==> config.mk <==
export PLATFORM = asap7
export DESIGN_NAME = psec6_readout_sequencer
export DESIGN_NICKNAME = d
export VERILOG_FILES = /design/src/rtl/psec6_readout_sequencer.sv
export SDC_FILE = /design/constraint.sdc
export NUM_CORES = 1
export LEC_CHECK = 0
export ABC_CLOCK_PERIOD_IN_PS = 420
export BUFFER_PORTS_ARGS = -buffer_cell BUFx2_ASAP7_75t_R
export CAP_MARGIN = 20
export CORE_MARGIN = 1
export CORE_UTILIZATION = 35
export CORNER = WC
export CTS_CLUSTER_SIZE = 8
export DETAILED_ROUTE_END_ITERATION = 16
export SLEW_MARGIN = 20
export SYNTH_ARGS = -nofsm -noshare
export SYNTH_HDL_FRONTEND = slang
export SYNTH_SLANG_ARGS = --single-unit
==> constraint.sdc <==
# times in ps, capacitances in fF
create_clock -name spi_clk -period 420 [get_ports spi_clk]
set_input_delay 63 -clock spi_clk [delete_from_list [all_inputs] [get_ports spi_clk]]
set_output_delay 63 -clock spi_clk [all_outputs]
set_load 10 [all_outputs]
==> src/rtl/psec6_readout_sequencer.sv <==
// psec6_readout_sequencer
//
// Walks the enabled channel digital blocks in index order and, for each one,
// reads NUM_REGS registers of WORD_BITS bits each, muxing the selected
// channel's serial line onto a single output toward the chip MISO.
//
// Ports
//   spi_clk       sole clock, rising edge
//   rstb          asynchronous active-low reset
//   read_req      start request, sampled only while idle
//   abort         synchronous abort of an in-progress readout
//   ch_mask       1 = channel included (captured when a readout starts)
//   cnt_ser       serial data from each channel, MSB first
//   inst_readout  one-hot load strobe to the selected channel (LOAD cycle)
//   select_reg    register select broadcast to all channels
//   data_out      serial payload bit
//   data_valid    data_out carries a payload bit
//   word_start    marks the first (MSB) bit of each word
//   ch_id         index of the channel being read
//   busy          readout in progress
//   done          one-cycle pulse when a readout completes or aborts
//   state_dbg     current FSM state
//
// Output stream: data_out is meaningful only in cycles where data_valid is 1
// and is held at 0 otherwise; word_start is only ever 1 together with
// data_valid. There is no backpressure: the consumer must take one bit per
// valid cycle.
module psec6_readout_sequencer #(
  parameter int NUM_CH    = 8,
  parameter int WORD_BITS = 10,
  parameter int NUM_REGS  = 6
) (
  input  logic              spi_clk,
  input  logic              rstb,
  input  logic              read_req,
  input  logic              abort,
  input  logic [NUM_CH-1:0] ch_mask,
  input  logic [NUM_CH-1:0] cnt_ser,
  output logic [NUM_CH-1:0] inst_readout,
  output logic [2:0]        select_reg,
  output logic              data_out,
  output logic              data_valid,
  output logic              word_start,
  output logic [2:0]        ch_id,
  output logic              busy,
  output logic              done,
  output logic [2:0]        state_dbg
);

  // The pointer carries one extra bit so that stepping past the last channel
  // is seen as ptr == NUM_CH instead of wrapping back to channel 0.
  localparam int PTR_W = $clog2(NUM_CH + 1);
  localparam int CH_W  = (NUM_CH > 1) ? $clog2(NUM_CH) : 1;
  localparam int BIT_W = $clog2(WORD_BITS + 1);

  localparam logic [2:0] ST_IDLE  = 3'd0;
  localparam logic [2:0] ST_SCAN  = 3'd1;
  localparam logic [2:0] ST_LOAD  = 3'd2;
  localparam logic [2:0] ST_SHIFT = 3'd3;
  localparam logic [2:0] ST_FIN   = 3'd4;

  logic [2:0]        state;
  logic [PTR_W-1:0]  ptr;
  logic [CH_W-1:0]   ptr_lo;
  logic [2:0]        reg_idx;
  logic [BIT_W-1:0]  bit_cnt;
  logic [NUM_CH-1:0] mask_q;
  logic [NUM_CH-1:0] ptr_onehot;

  // Only used to index channels while ptr < NUM_CH.
  assign ptr_lo     = ptr[CH_W-1:0];
  assign ptr_onehot = {{(NUM_CH-1){1'b0}}, 1'b1} << ptr_lo;
  assign state_dbg  = state;

  always_ff @(posedge spi_clk or negedge rstb) begin
    if (!rstb) begin
      state        <= ST_IDLE;
      ptr          <= '0;
      reg_idx      <= '0;
      bit_cnt      <= '0;
      mask_q       <= '0;
      inst_readout <= '0;
      select_reg   <= '0;
      data_out     <= 1'b0;
      data_valid   <= 1'b0;
      word_start   <= 1'b0;
      ch_id        <= '0;
      busy         <= 1'b0;
      done         <= 1'b0;
    end else begin
      // Strobes and pulses last a single cycle unless re-asserted below.
      inst_readout <= '0;
      word_start   <= 1'b0;
      done         <= 1'b0;

      // FIN is already winding down, so abort there just lets it finish.
      if (abort && state != ST_IDLE && state != ST_FIN) begin
        state      <= ST_FIN;
        done       <= 1'b1;
        data_valid <= 1'b0;
        data_out   <= 1'b0;
      end else begin
        case (state)
          ST_IDLE: begin
            if (read_req) begin
              state   <= ST_SCAN;
              busy    <= 1'b1;
              ptr     <= '0;
              reg_idx <= '0;
              bit_cnt <= '0;
              mask_q  <= ch_mask;
            end
          end

          ST_SCAN: begin
            if (ptr >= PTR_W'(NUM_CH)) begin
              state <= ST_FIN;
              done  <= 1'b1;
            end else if (mask_q[ptr_lo]) begin
              state        <= ST_LOAD;
              inst_readout <= ptr_onehot;
              select_reg   <= reg_idx;
              ch_id        <= 3'(ptr_lo);
            end else begin
              ptr <= ptr + PTR_W'(1);
            end
          end

          // The channel presents its MSB while its strobe is high, so the
          // first payload bit is captured on the LOAD -> SHIFT edge.
          ST_LOAD: begin
            state      <= ST_SHIFT;
            bit_cnt    <= '0;
            data_out   <= cnt_ser[ptr_lo];
            data_valid <= 1'b1;
            word_start <= 1'b1;
          end

          ST_SHIFT: begin
            if (bit_cnt == BIT_W'(WORD_BITS - 1)) begin
              data_valid <= 1'b0;
              data_out   <= 1'b0;
              if (reg_idx != 3'(NUM_REGS - 1)) begin
                reg_idx      <= reg_idx + 3'd1;
                select_reg   <= reg_idx + 3'd1;
                inst_readout <= ptr_onehot;
                state        <= ST_LOAD;
              end else begin
                reg_idx <= '0;
                ptr     <= ptr + PTR_W'(1);
                state   <= ST_SCAN;
              end
            end else begin
              bit_cnt  <= bit_cnt + BIT_W'(1);
              data_out <= cnt_ser[ptr_lo];
            end
          end

          ST_FIN: begin
            state <= ST_IDLE;
            busy  <= 1'b0;
          end

          default: begin
            state <= ST_IDLE;
            busy  <= 1'b0;
          end
        endcase
      end
    end
  end

endmodule

# --- Word level (Yosys, flattened, before mapping) ---
# Index checks and enable logic that the tools add are counted.
classes:
  addsub: 3
  magnitude_cmp: 2
  eq_ne: 17
  n_shift: 1
  mux: 47
  bitwise_logic: 3
  n_reduce_logical: 19
ops:
  columns: ["op", "n"]
  rows:
  - ["$mux 8", 5]
  - ["$mux 3", 12]
  - ["$mux 4", 6]
  - ["$pmux 4 s3", 2]
  - ["$ne 2x2->1 const B", 8]
  - ["$pmux 8 s2", 1]
  - ["$mux 1", 12]
  - ["$ne 3x3->1 const B", 4]
  - ["$pmux 3 s2", 2]
  - ["$pmux 3 s4", 1]
  - ["$reduce_and 4->1", 3]
  - ["$reduce_bool 3->1", 4]
  - ["$reduce_and 3->1", 3]
  - ["$add 4x1->4 const B", 2]
  - ["$shl 1x3->8 const A", 1]
  - ["$reduce_and 7->1", 1]
  - ["$bmux 1 s3", 2]
  - ["$eq 3x2->1 const B", 2]
  - ["$pmux 1 s2", 3]
  - ["$reduce_and 6->1", 1]
  - ["$eq 4x4->1 const B", 1]
  - ["$ge 4x4->1 const B", 1]
  - ["$lt 3x4->1 const B", 1]
  - ["$ne 4x4->1 const B", 1]
  - ["9 further kinds", 13]
totals:
  ff_bits: 41
  input_bits: 20
  out_inout_bits: 22
  word_cells: 105

# --- Depth between registers and ports, before layout ---
# Gate-level depths: netlist of run 1.
depth:
  ltp_word: 6
  ltp_mapped: 10
  ltp_nobuf: 6

# --- Least setup slack after synthesis of run 1 ---
# No wires, ideal clock.
synth_path:
  path_type: "register to register"
  start: "reg state[2] (netlist: state_dbg[2])"
  end: "reg ptr[2]"
  setup_time_ps: 34.0
  t_arrival_ps: 486.2
  t_required_ps: 386.0
  slack_ps: -100.2
  stages_incl_launch_ff: 8
  n_path_buf: 1
  synth_period_minus_slack_ps: 520.2
  cell_sequence: "DFFASRHQNx1 > INVx1 > OR3x1 > OR2x4 > AND4x1 > BUFx6f > AND5x2 > AO21x2"
synth_between:
  elab_chain_cells: 5
  word_cells_on_any_way: 16
  classes_between: "eq/ne: 8; mux: 1; bitwise: 1; reduce/logical: 6"
synth_lines:
  columns: ["element", "line_no", "text"]
  rows:
  - ["start, declared", "62", "logic [2:0] state;"]
  - ["start signal, assigned", "77", "state <= ST_IDLE;"]
  - ["start signal, assigned", "98", "state <= ST_FIN;"]
  - ["start signal, assigned", "106", "state <= ST_SCAN;"]
  - ["branches (longest 5 deep; another with $reduce_and 7->1)", null, null]
  - ["end signal, assigned", "125", "ptr <= ptr + PTR_W'(1);"]
  - ["end signal, assigned", "150", "ptr <= ptr + PTR_W'(1);"]
  - ["end, declared", "63", "logic [PTR_W-1:0] ptr;"]
# Several ways; the timed one is not identified.
# A chain may end at the register's enable or synchronous reset.

# --- Final worst setup path of run 1 ---
layout_path:
  start: "reg ptr[1]"
  end: "reg ptr[1]"
layout_between:
  elab_chain_cells: 4
  word_cells_on_any_way: 12
  classes_between: "add/sub: 1; order compare: 1; eq/ne: 2; mux: 7; reduce/logical: 1"
layout_lines:
  columns: ["element", "line_no", "text"]
  rows:
  - ["$add 4x1->4 or $bmux 1 s3 (tied branches)", "125, 150, 119", null]
  - ["$mux 4 (tied with other cells)", "143", "if (reg_idx != 3'(NUM_REGS - 1)) begin"]
  - ["$mux 4 (tied with other cells)", "140", "if (bit_cnt == BIT_W'(WORD_BITS - 1)) begin"]
  - ["$pmux 4 s3 or $reduce_and 7->1 (tied branches)", null, null]
# Parallel ways exist; a longest one is shown, timed or not. The select of a mux whose other input is x is not followed.

==> results.md, run 1 <==
- Reg2reg end: ptr[1]
- RR Startpoint: ptr[1]
- Most frequent cells in the layout: BUFx2 (91), DFFASRHQNx1 (41), TIEHIx1 (41)
- Pwr/cell area: 10,160 nW/um2
- Largest regs: inst_readout (8), mask_q (8)
- WP data arrival: between 500 and 600 ps
- Final period demand of the worst path: approximately 440 ps
- Synth async-reset ratio: 1.000
- Clock latency on the worst-skew pair: around 79 ps
- Critical path startpoint: ptr[1]
- Drt initial violations: 64
- Sequential fraction of the synthesis area: 0.4367
- Die span in y: roughly 12 um
- Crit-path max FO: 5
- Syn_area_per_cell: between 0.1 and 0.15 um2
- Vias in the first global route: 2,608
- Setup TNS: -114.9 ps
- Global Route Usage Sum: 0.06279
- End point of the critical path: ptr[1]
- Largest net degree at the start of global routing: 24
- I/O pin cnt: 42
- Syn. warnings: 1
- Clock transition at the registers of the reported paths: about 56 ps
- Period utilisation layout: 1.040
- Fin. Hold Viols: 0
- Final setup margin: -16.65 ps
- Hold Crit Class: in -> async
- Critical path cell sequence: BUFx3 > NAND2x1 > OA211x2 > AO221x2 > AOI22x1 > BUFx2 > NAND2x1 > AO221x2
- # nets final: 413
- Kind of critical path: reg -> reg
- Worst path bufs/invs: 2
- Worst setup EP type: flop
- Fin Clk Skew: between 8 and 9 ps
- Avg WL per Cell: between 1.5 and 2 um
- Max Clk Rate: between 2000 and 2500 MHz
- Slew Limit Fails: 0
- First drt pass iteration count: 4
- Worst-Margin Slew: roughly 160 ps
- Initial Utilization: 0.3547
- CTS Buffer Depth: 2
- Site row count: 37
- Final WL: roughly 730 um
- CTS tree: built
- Status: complete, but fails checks
- Final Setup Violations: 16
- Main synth FF type: DFFASRHQNx1
- Worst path max stage delay: 108 ps
- Root buf cell: BUFx2
- Leak: about 530 nW
- Worst setup SP type: flop
- Most common cell after layout, fill and taps aside: BUFx2
- First-pass GRT wire length: between 1 and 1.5 mm
- GP Congestion: around 0.55
- H-tree depth: 2
- CTS buffer count: 5
- Clk sinks: 41
- Via count: 2,749
- Slowest stage cell, crit path: DFFASRHQNx1
- Worst R2R Setup Slack: -17 ps
- CORE AREA: approximately 100 um2
- Levels on crit path: 8
- Diode count: 0
- Unrepaired setup endpoints after global routing: true
- DRC violations left: 0
- Final hold slack: ~17 ps
- Die area: 146.0 um2
- R2R cell count: 8
- Max VDD drop: roughly 3.6 mV
- Mapped Cells: ~260
- Drt via density: ~5.9
- Mapped Area: approximately 36 um2
- Core Util, Final: 0.4683
- Synth-to-Final Area Change: 32.04%
- Failing checks: setup timing
- FF+latch count, synth: 41
- Worst Path Required: between 500 and 600 ps
- Antenna-violating nets left: 0
- Number of max-cap violations: 0
- CP delay by family, top: compound AO/OA/AOI/OAI gates
- Unique masters post-synth: 36
- IO Port Bufs: between 40 and 50
- GRT overflow: 0
- Final HPWL DP: about 580 um
- Chip Width: 12.08 um
- Slew headroom: 0.5152
- Proportion of layout cells with a drive suffix above 1: 0.4592
worst min path at each step:
stage	slack, ps	end	startpoint
2_1_floorplan	35	bit_cnt[0]	rstb
3_3_place_gp	85	ch_id[2]	ch_id[2]
3_5_place_dp	85	ch_id[2]	ch_id[2]
4_1_cts	2	mask_q[4]	ch_mask[4]
5_1_grt	16	ch_id[0]	rstb
6_report	17	ch_id[0]	rstb
per-layer routing:
metal  wire (um)  vias up  GRT usage
M7             0        -          0
M3           347      114     0.1174
M1             -     1098          -
M2           315     1512     0.1564
M4            49       25    0.01918
M6             0        0          0
M5            20        0    0.01593
repair_timing:
action | 4_1_cts | 5_1_grt
endpoints found under the hold margin | 14 | 4
endpoints found under the setup margin | 24 | 28
setup buffers | 6 | 3
gates resized for setup | 13 | 11
hold buffers | 1 | 4
pin swaps | 13 | 12
stage by stage:
step | cells | total power [mW] | cell area, um2 | setup slack (ps)
2_1_floorplan | 298 | 0.3569 | 37.63 | -46.26
3_3_place_gp | 446 | 0.4137 | 44.59 | -19.91
3_5_place_dp | 446 | 0.4150 | 44.59 | -27.88
4_1_cts | 459 | 0.4719 | 46.10 | -16.90
5_1_grt | 466 | 0.4982 | 46.99 | -31.93
6_report | 466 | 0.4774 | 46.99 | -16.65
report_power, final:
group	total [mW]	internal, mW	switching (mW)
clock network	0.0447	0.0174	0.0273
registers	0.121	0.108	0.0133
logic	0.312	0.140	0.172
synthesized netlist by cell type, types with 2 or more instances:
master,number,area share
AO32x1,3,0.0098
OA211x2,12,0.039
DFFASRHQNx1,41,0.44
AND4x1,8,0.023
INVx1,37,0.045
OAI21x1,7,0.023
AOI21x1,3,0.0098
INVx3,2,0.0041
NAND2x1,14,0.034
OR3x1,9,0.022
BUFx3,2,0.0049
BUFx2,5,0.010
AO21x2,2,0.0057
NAND3x1,3,0.014
BUFx6f,8,0.033
XNOR2x2,4,0.018
OR2x4,3,0.0098
OR5x1,2,0.0066
OR2x2,5,0.012
AND2x2,18,0.044
AO21x1,24,0.059
AND4x2,3,0.0098
AO221x1,3,0.012
NOR2x1,6,0.015
AND3x1,17,0.042
OA21x2,7,0.020
final cells by class:
type / instances / area (um2)
clock buffers: 6 / 0.5686
fillers: 550 / 53.35
inverters: 40 / 1.968
multi-input cells: 159 / 16.65
flip-flops and latches: 41 / 15.54
well taps: 74 / 2.158
tie cells: 41 / 1.793
repair buffers: 105 / 8.311
logic make-up after synthesis:
| logic type | count (synthesis) | synth area share |
|---|---|---|
| simple gates | 91 | 0.2466 |
| flops | 41 | 0.4367 |
| other cells | 1 | 0.001229 |
| buf+inv | 57 | 0.1057 |
| compound gates | 64 | 0.1917 |
| xor+xnor | 4 | 0.01803 |
Note: power is estimated with default switching activity, not from simulation.
==> run 2: changes to the inputs <==
Settings changed: SETUP_SLACK_MARGIN set to 20.0.
==> run 2 against run 1 <==
Effect of this change:
- the flow still finishes with violations (setup timing)
- utilization rose by 0.96 points
- total power rose by 3.8%
- global-route usage barely moved
- first-iteration DRC count rose by 72%
- setup slack improved by 1.4 ps
- sequential cell count did not move
- sequential power barely moved
- cell count rose by 0.64%
- register-to-register slack barely moved
- clock skew rose by 0.083 ps
- clock power rose by 7.4%
- non-clock buffer count rose by 1
==> results.md, run 2 (same netlist as run 1, synthesis figures left out) <==
- Global Route Usage Sum: 0.06298 (was 0.06279)
- Reg2reg end: select_reg[2] (was ptr[1])
- Fin. Hold Viols: 0 (unchanged)
- Max VDD drop: 4.212 mV (was 3.588 mV)
- Inst Count DP: 441 (was 446)
- Slew Limit Fails: 0 (unchanged)
- Unrepaired setup endpoints after global routing: true (unchanged)
- Status: complete, but fails checks (unchanged)
- Synth-to-Final Area Change: 34.74% (was 32.04%)
- Clock transition at the registers of the reported paths: 59 ps (was 56 ps)
- Largest regs: inst_readout (8), mask_q (8) (unchanged)
- Leak: 556.6 nW (was 525.4 nW)
- GRT overflow: 0 (unchanged)
- Final setup margin: -15.28 ps (was -16.65 ps)
- Vias in the first global route: 2,607 (was 2,608)
- Fill cells: 564 (was 550)
- I/O pin cnt: 42 (unchanged)
- Largest net degree at the start of global routing: 24 (unchanged)
- Crit-path max FO: 7 (was 5)
- Drt via density: 5.919 (was 5.899)
- H-tree depth: 2 (unchanged)
- R2R cell count: 7 (was 8)
- CORE AREA: 100.3 um2 (unchanged)
- Most common cell after layout, fill and taps aside: BUFx2 (unchanged)
- Slew headroom: 0.5075 (was 0.5152)
- Critical path startpoint: ptr[1] (unchanged)
- CTS buffer count: 5 (unchanged)
- Kind of critical path: reg -> reg (unchanged)
- Proportion of layout cells with a drive suffix above 1: 0.4608 (was 0.4592)
- CTS tree: built (unchanged)
- M3 Wirelength: 359 um (was 347 um)
- WP data arrival: 488 ps (was 517 ps)
- Worst setup SP type: flop (unchanged)
- Drt initial violations: 110 (was 64)
- RR Startpoint: ptr[1] (unchanged)
- Clk sinks: 41 (unchanged)
- Fin Clk Skew: 8.242 ps (was 8.160 ps)
- First-pass GRT wire length: 1.217 mm (was 1.219 mm)
- Chip Width: 12.08 um (unchanged)
- CTS Buffer Depth: 2 (unchanged)
- Via count: 2,776 (was 2,749)
- Final period demand of the worst path: 435.3 ps (was 436.6 ps)
- DR WL M4: 53 um (was 49 um)
- Gr busiest metal: M2 (unchanged)
- GR Util M2: 0.1508 (was 0.1564)
- # nets final: 414 (was 413)
- Number of max-cap violations: 0 (unchanged)
- Final std cells w/o fill: 469 (was 466)
- Root buf cell: BUFx2 (unchanged)
- Final WL: 750 um (was 732 um)
- Final HPWL DP: 585.4 um (was 582.2 um)
- Worst-Margin Slew: 157.6 ps (was 155.1 ps)
- Area of the multi-input gates: 16.71 um2 (was 16.65 um2)
- M2 Routed Length: 315 um (unchanged)
- Core Util, Final: 0.4779 (was 0.4683)
- Final Setup Violations: 16 (unchanged)
- Grt M4 use: 0.01864 (was 0.01918)
- Worst Path Required: 472 ps (was 500 ps)
- Avg WL per Cell: 1.599 um (was 1.571 um)
- Period utilisation layout: 1.036 (was 1.040)
- Clock latency on the worst-skew pair: 81 ps (was 79 ps)
- Failing checks: setup timing (unchanged)
- DRC violations left: 0 (unchanged)
- First drt pass iteration count: 4 (unchanged)
- IO Port Bufs: 41 (unchanged)
- Hold Crit Class: in -> async (unchanged)
- M3 usage: 0.1234 (was 0.1174)
- Worst R2R Setup Slack: -15 ps (was -17 ps)
- Worst setup EP type: flop (unchanged)
- Pwr/cell area: 10,340 nW/um2 (was 10,160 nW/um2)
- Initial Utilization: 0.3547 (unchanged)
- Max Clk Rate: 2297 MHz (was 2290 MHz)
- GP Congestion: 0.5880 (was 0.5496)
- Antenna-violating nets left: 0 (unchanged)
- Site row count: 37 (unchanged)
- Most frequent cells in the layout: BUFx2 (85), DFFASRHQNx1 (41), TIEHIx1 (41) (was BUFx2 (91), DFFASRHQNx1 (41), TIEHIx1 (41))
- Die area: 146.0 um2 (unchanged)
- Reg area: 15.54 um2 (unchanged)
- Diode count: 0 (unchanged)
- Die span in y: 12.08 um (unchanged)
run 2: cell count changes in the layout (fill, tap and decap cells not counted), moves of 2 or more:
cell     previous run  this run
BUFx2              91        85
BUFx6f              3         6
BUFx12f             1         3
BUFx3              14        16
run 2: worst max-delay path by stage:
| stage | end | slack, ps | cells after the start |
|---|---|---|---|
| 2_1_floorplan | ptr[2] | -46 | 6 |
| 3_3_place_gp | inst_readout[0] | -15 | 7 |
| 3_5_place_dp | ptr[1] | -17 | 7 |
| 4_1_cts | select_reg[2] | -18 | 7 |
| 5_1_grt | select_reg[2] | -30 | 7 |
| 6_report | select_reg[2] | -15 | 7 |
run 2: repair_timing:
action                                  in CTS  in global routing
endpoints found under the hold margin       23                  3
pin swaps                                   18                 11
hold buffers                                 2                  3
endpoints found under the setup margin      28                 29
setup buffers                               12                  4
gates resized for setup                     32                 12
run 2: metrics by stage:
step / hold WS, ps / worst slack, ps / power (mW) / setup TNS, ps / instance area, um2
2_1_floorplan: 34.75 / -46.26 / 0.3569 / -327.0 / 37.63
3_5_place_dp: 87.01 / -17.16 / 0.4116 / -165.7 / 44.34
6_report: 17.30 / -15.28 / 0.4958 / -105.9 / 47.95
5_1_grt: 17.34 / -30.42 / 0.5136 / -387.8 / 47.95
3_3_place_gp: 85.20 / -15.47 / 0.4100 / -125.2 / 44.34
4_1_cts: 0.6582 / -17.83 / 0.4865 / -133.8 / 47.21
run 2: final cells by class:
class	instances	area share
Tie cell	41	0.03740
Inverter	40	0.04196
Clock inverter	1	0.001520
Clock buffer	7	0.01277
Multi-Input combinational cell	159	0.3484
Tap cell	74	0.04500
Sequential cell	41	0.3241
Timing Repair Buffer	106	0.1888
run 2: worst max-delay path, stage by stage, from the launching register on:
cell and delay (ps):
DFFASRHQNx1 115, BUFx3 41, NAND2x1 12, OA211x2 57, OA211x2 51, OA211x2 65, OR3x1 54, OAI21x1 14
run 2: report_power, final:
| part | total [mW] | internal, mW | switching [mW] |
|---|---|---|---|
| clock network | 0.0480 | 0.0185 | 0.0295 |
| registers | 0.122 | 0.108 | 0.0140 |
| logic | 0.326 | 0.151 | 0.175 |
| total | 0.496 | 0.277 | 0.218 |
run 2: routing by layer:
metal  vias to the layer above  part of all wire
M1                        1102                 -
M3                         134              0.48
M6                           0                 0
M4                          25             0.071
M2                        1515              0.42
M5                           0             0.028
M7                           -                 0
==> run 3: changes to the inputs <==
Settings changed: PLACE_DENSITY set to 0.68.
==> run 3 against run 2 <==
Effect of this change:
- the flow still finishes with violations (setup timing)
- die area unchanged
- sequential share of layout area rose by 0.31 points
- critical path depth increased by 2
- sequential cell count unchanged
- clock skew increased by 1.8 ps
- routed wire length fell by 4.7%
- cell count down 0.64%
- total power about the same
- setup slack worse by 16 ps
- non-clock buffer count decreased by 3
- first-iteration DRC count is 43% lower
- utilization is 0.45 points lower
==> results.md, run 3 (same netlist as run 1, synthesis figures left out) <==
- Worst path max stage delay: 113 ps (was 115 ps)
- Critical path cell sequence: BUFx6f > NAND2x1 > OA211x2 > AO221x1 > BUFx6f > OAI21x1 > BUFx3 > AO21x1 > AO21x1 (was BUFx3 > NAND2x1 > OA211x2 > OA211x2 > OA211x2 > OR3x1 > OAI21x1)
- Pwr Total: 0.4954 mW (was 0.4958 mW)
- Final WL: 715 um (was 750 um)
- Worst-Margin Slew: 130.2 ps (was 157.6 ps)
- Die area: 146.0 um2 (unchanged)
- Unrepaired setup endpoints after global routing: true (unchanged)
- Critical path startpoint: ptr[1] (unchanged)
- GP Congestion: 0.5560 (was 0.5880)
- CTS buffer count: 5 (unchanged)
- Synth-to-Final Area Change: 33.47% (was 34.74%)
- M2 Routed Length: 296 um (was 315 um)
- Diode count: 0 (unchanged)
- Avg WL per Cell: 1.534 um (was 1.599 um)
- Initial Utilization: 0.3547 (unchanged)
- H-tree depth: 2 (unchanged)
- Inst Count DP: 444 (was 441)
- Core Util, Final: 0.4734 (was 0.4779)
- Final setup margin: -31.66 ps (was -15.28 ps)
- Clock transition at the registers of the reported paths: 61 ps (was 59 ps)
- Final Setup Violations: 19 (was 16)
- Worst setup SP type: flop (unchanged)
- Period utilisation layout: 1.075 (was 1.036)
- Combinational power share: 0.660 (was 0.658)
- Pre-CTS setup slack: -24.06 ps (was -17.16 ps)
- Slowest stage cell, crit path: DFFASRHQNx1 (unchanged)
- Clock latency on the worst-skew pair: 82 ps (was 81 ps)
- Pwr/cell area: 10,430 nW/um2 (was 10,340 nW/um2)
- Area of the multi-input gates: 16.71 um2 (unchanged)
- DRC violations left: 0 (unchanged)
- Drt via density: 6.002 (was 5.919)
- Fill cells: 532 (was 564)
- Site row count: 37 (unchanged)
- Vias in the first global route: 2,608 (was 2,607)
- Leak: 538.8 nW (was 556.6 nW)
- First-pass GRT wire length: 1.203 mm (was 1.217 mm)
- CP delay by family, top: compound AO/OA/AOI/OAI gates (unchanged)
- Die span in y: 12.08 um (unchanged)
- Crit-path max FO: 5 (was 7)
- Reg area: 15.54 um2 (unchanged)
- Largest net degree at the start of global routing: 24 (unchanged)
- DR WL M4: 59 um (was 53 um)
- Worst Path Required: 477 ps (was 472 ps)
- First drt pass iteration count: 6 (was 4)
- Max Clk Rate: 2214 MHz (was 2297 MHz)
- Final period demand of the worst path: 451.7 ps (was 435.3 ps)
- NetSw: 0.2178 mW (was 0.2182 mW)
- Fin. Hold Viols: 0 (unchanged)
- Clk sinks: 41 (unchanged)
- Failing checks: setup timing (unchanged)
- CORE AREA: 100.3 um2 (unchanged)
- Most frequent cells in the layout: BUFx2 (87), DFFASRHQNx1 (41), TIEHIx1 (41) (was BUFx2 (85), DFFASRHQNx1 (41), TIEHIx1 (41))
- Number of max-cap violations: 0 (unchanged)
- Sw Ratio: 0.4396 (was 0.4400)
- Final std cells w/o fill: 466 (was 469)
- # nets final: 411 (was 414)
- Slew headroom: 0.5932 (was 0.5075)
- Worst path bufs/invs: 3 (was 1)
- CTS tree: built (unchanged)
- I/O pin cnt: 42 (unchanged)
- M3 Wirelength: 343 um (was 359 um)
- Kind of critical path: reg -> reg (unchanged)
- Proportion of layout cells with a drive suffix above 1: 0.4515 (was 0.4608)
- Flop pwr share: 0.244 (was 0.245)
- Antenna-violating nets left: 0 (unchanged)
- WP data arrival: 509 ps (was 488 ps)
- Fin Clk Skew: 10.02 ps (was 8.242 ps)
- Post-layout instance area: 47.50 um2 (was 47.95 um2)
- Global Route Usage Sum: 0.06166 (was 0.06298)
- Hold Crit Class: in -> async (unchanged)
- Clock power frac: 0.096 (was 0.097)
- Most common cell after layout, fill and taps aside: BUFx2 (unchanged)
- Via count: 2,797 (was 2,776)
- CTS Buffer Depth: 2 (unchanged)
- GRT overflow: 0 (unchanged)
- Chip Width: 12.08 um (unchanged)
- IO Port Bufs: 41 (unchanged)
- Drt initial violations: 63 (was 110)
- RR Startpoint: ptr[1] (unchanged)
- Worst setup EP type: flop (unchanged)
- Final HPWL DP: 570.9 um (was 585.4 um)
- Root buf cell: BUFx2 (unchanged)
- Dpl cell area: 44.67 um2 (was 44.34 um2)
- Status: complete, but fails checks (unchanged)
- Largest regs: inst_readout (8), mask_q (8) (unchanged)
- Slew Limit Fails: 0 (unchanged)
- Top routing layer used: M5 (unchanged)
- Pint: 0.2771 mW (was 0.2770 mW)
- Max VDD drop: 3.157 mV (was 4.212 mV)
==> run 3: changes by cell type in the layout (fill, tap and decap cells not counted), moves of 2 or more <==
cell     previous run  this run
BUFx12f             3         1
NAND2x1            14        12
AND4x1              5         8
NAND2x2             0         2
BUFx3              16        10
BUFx6f              6        10
BUFx2              85        87
INVx5               2         0
AND4x2              6         3
==> run 3: worst register-to-register path, delay by kind of cell (launching register included) <==
family / cells / stage delay (ps)
buf+inv: 3 / 110
flops: 1 / 113
simple gates: 1 / 13
compound gates: 5 / 191
==> run 3: metrics by stage <==
stage	setup TNS [ps]	hold WS [ps]
6_report	-324.8	8.151
5_1_grt	-625.7	4.529
4_1_cts	-322.0	1.656
3_5_place_dp	-228.8	87.24
3_3_place_gp	-139.6	86.89
2_1_floorplan	-327.0	34.75
==> run 3: metal layers <==
metal	vias to the layer above	global-route usage
M1	1096	-
M2	1532	0.1489
M3	147	0.1189
M4	22	0.01918
M5	0	0.01565
M6	0	0
M7	-	0
==> run 3: repair_timing <==
action / 4_1_cts / 5_1_grt
pin swaps: 8 / 4
hold buffers: 3 / 2
hold endpoints to repair: 20 / 2
gates cloned: 1 / 0
resized for setup: 13 / 17
setup buffers: 5 / 3
endpoints found under the setup margin: 28 / 31
==> run 3: worst paths after layout <==
path | cells after the start | slack (ps) | to
worst max-delay path | 9 | -32 | state_dbg[0]
worst min-delay path | 2 | 8 | mask_q[5]
worst max register to register | 9 | -32 | state_dbg[0]
worst min register to register | 1 | 83 | ch_id[2]
max in group asynchronous | 3 | 274 | select_reg[0]
min in group spi_clk | 3 | 24 | mask_q[3]
==> run 3: power by group through the flow <==
stage	sequential, mW	combinational [mW]	clock [mW]
2_1_floorplan	0.124	0.233	0
3_3_place_gp	0.123	0.292	0
3_5_place_dp	0.124	0.294	0
4_1_cts	0.121	0.308	0.0486
5_1_grt	0.123	0.340	0.0514
6_report	0.121	0.327	0.0475
==> run 3: final cells by class <==
class,count,share of cell area
multi-input cells,159,0.3518
flip-flops and latches,41,0.3272
repair buffers,103,0.1814
well taps,74,0.04543
inverters,40,0.04205
tie cells,41,0.03775
clock buffers,7,0.01289
clock inverters,1,0.001535
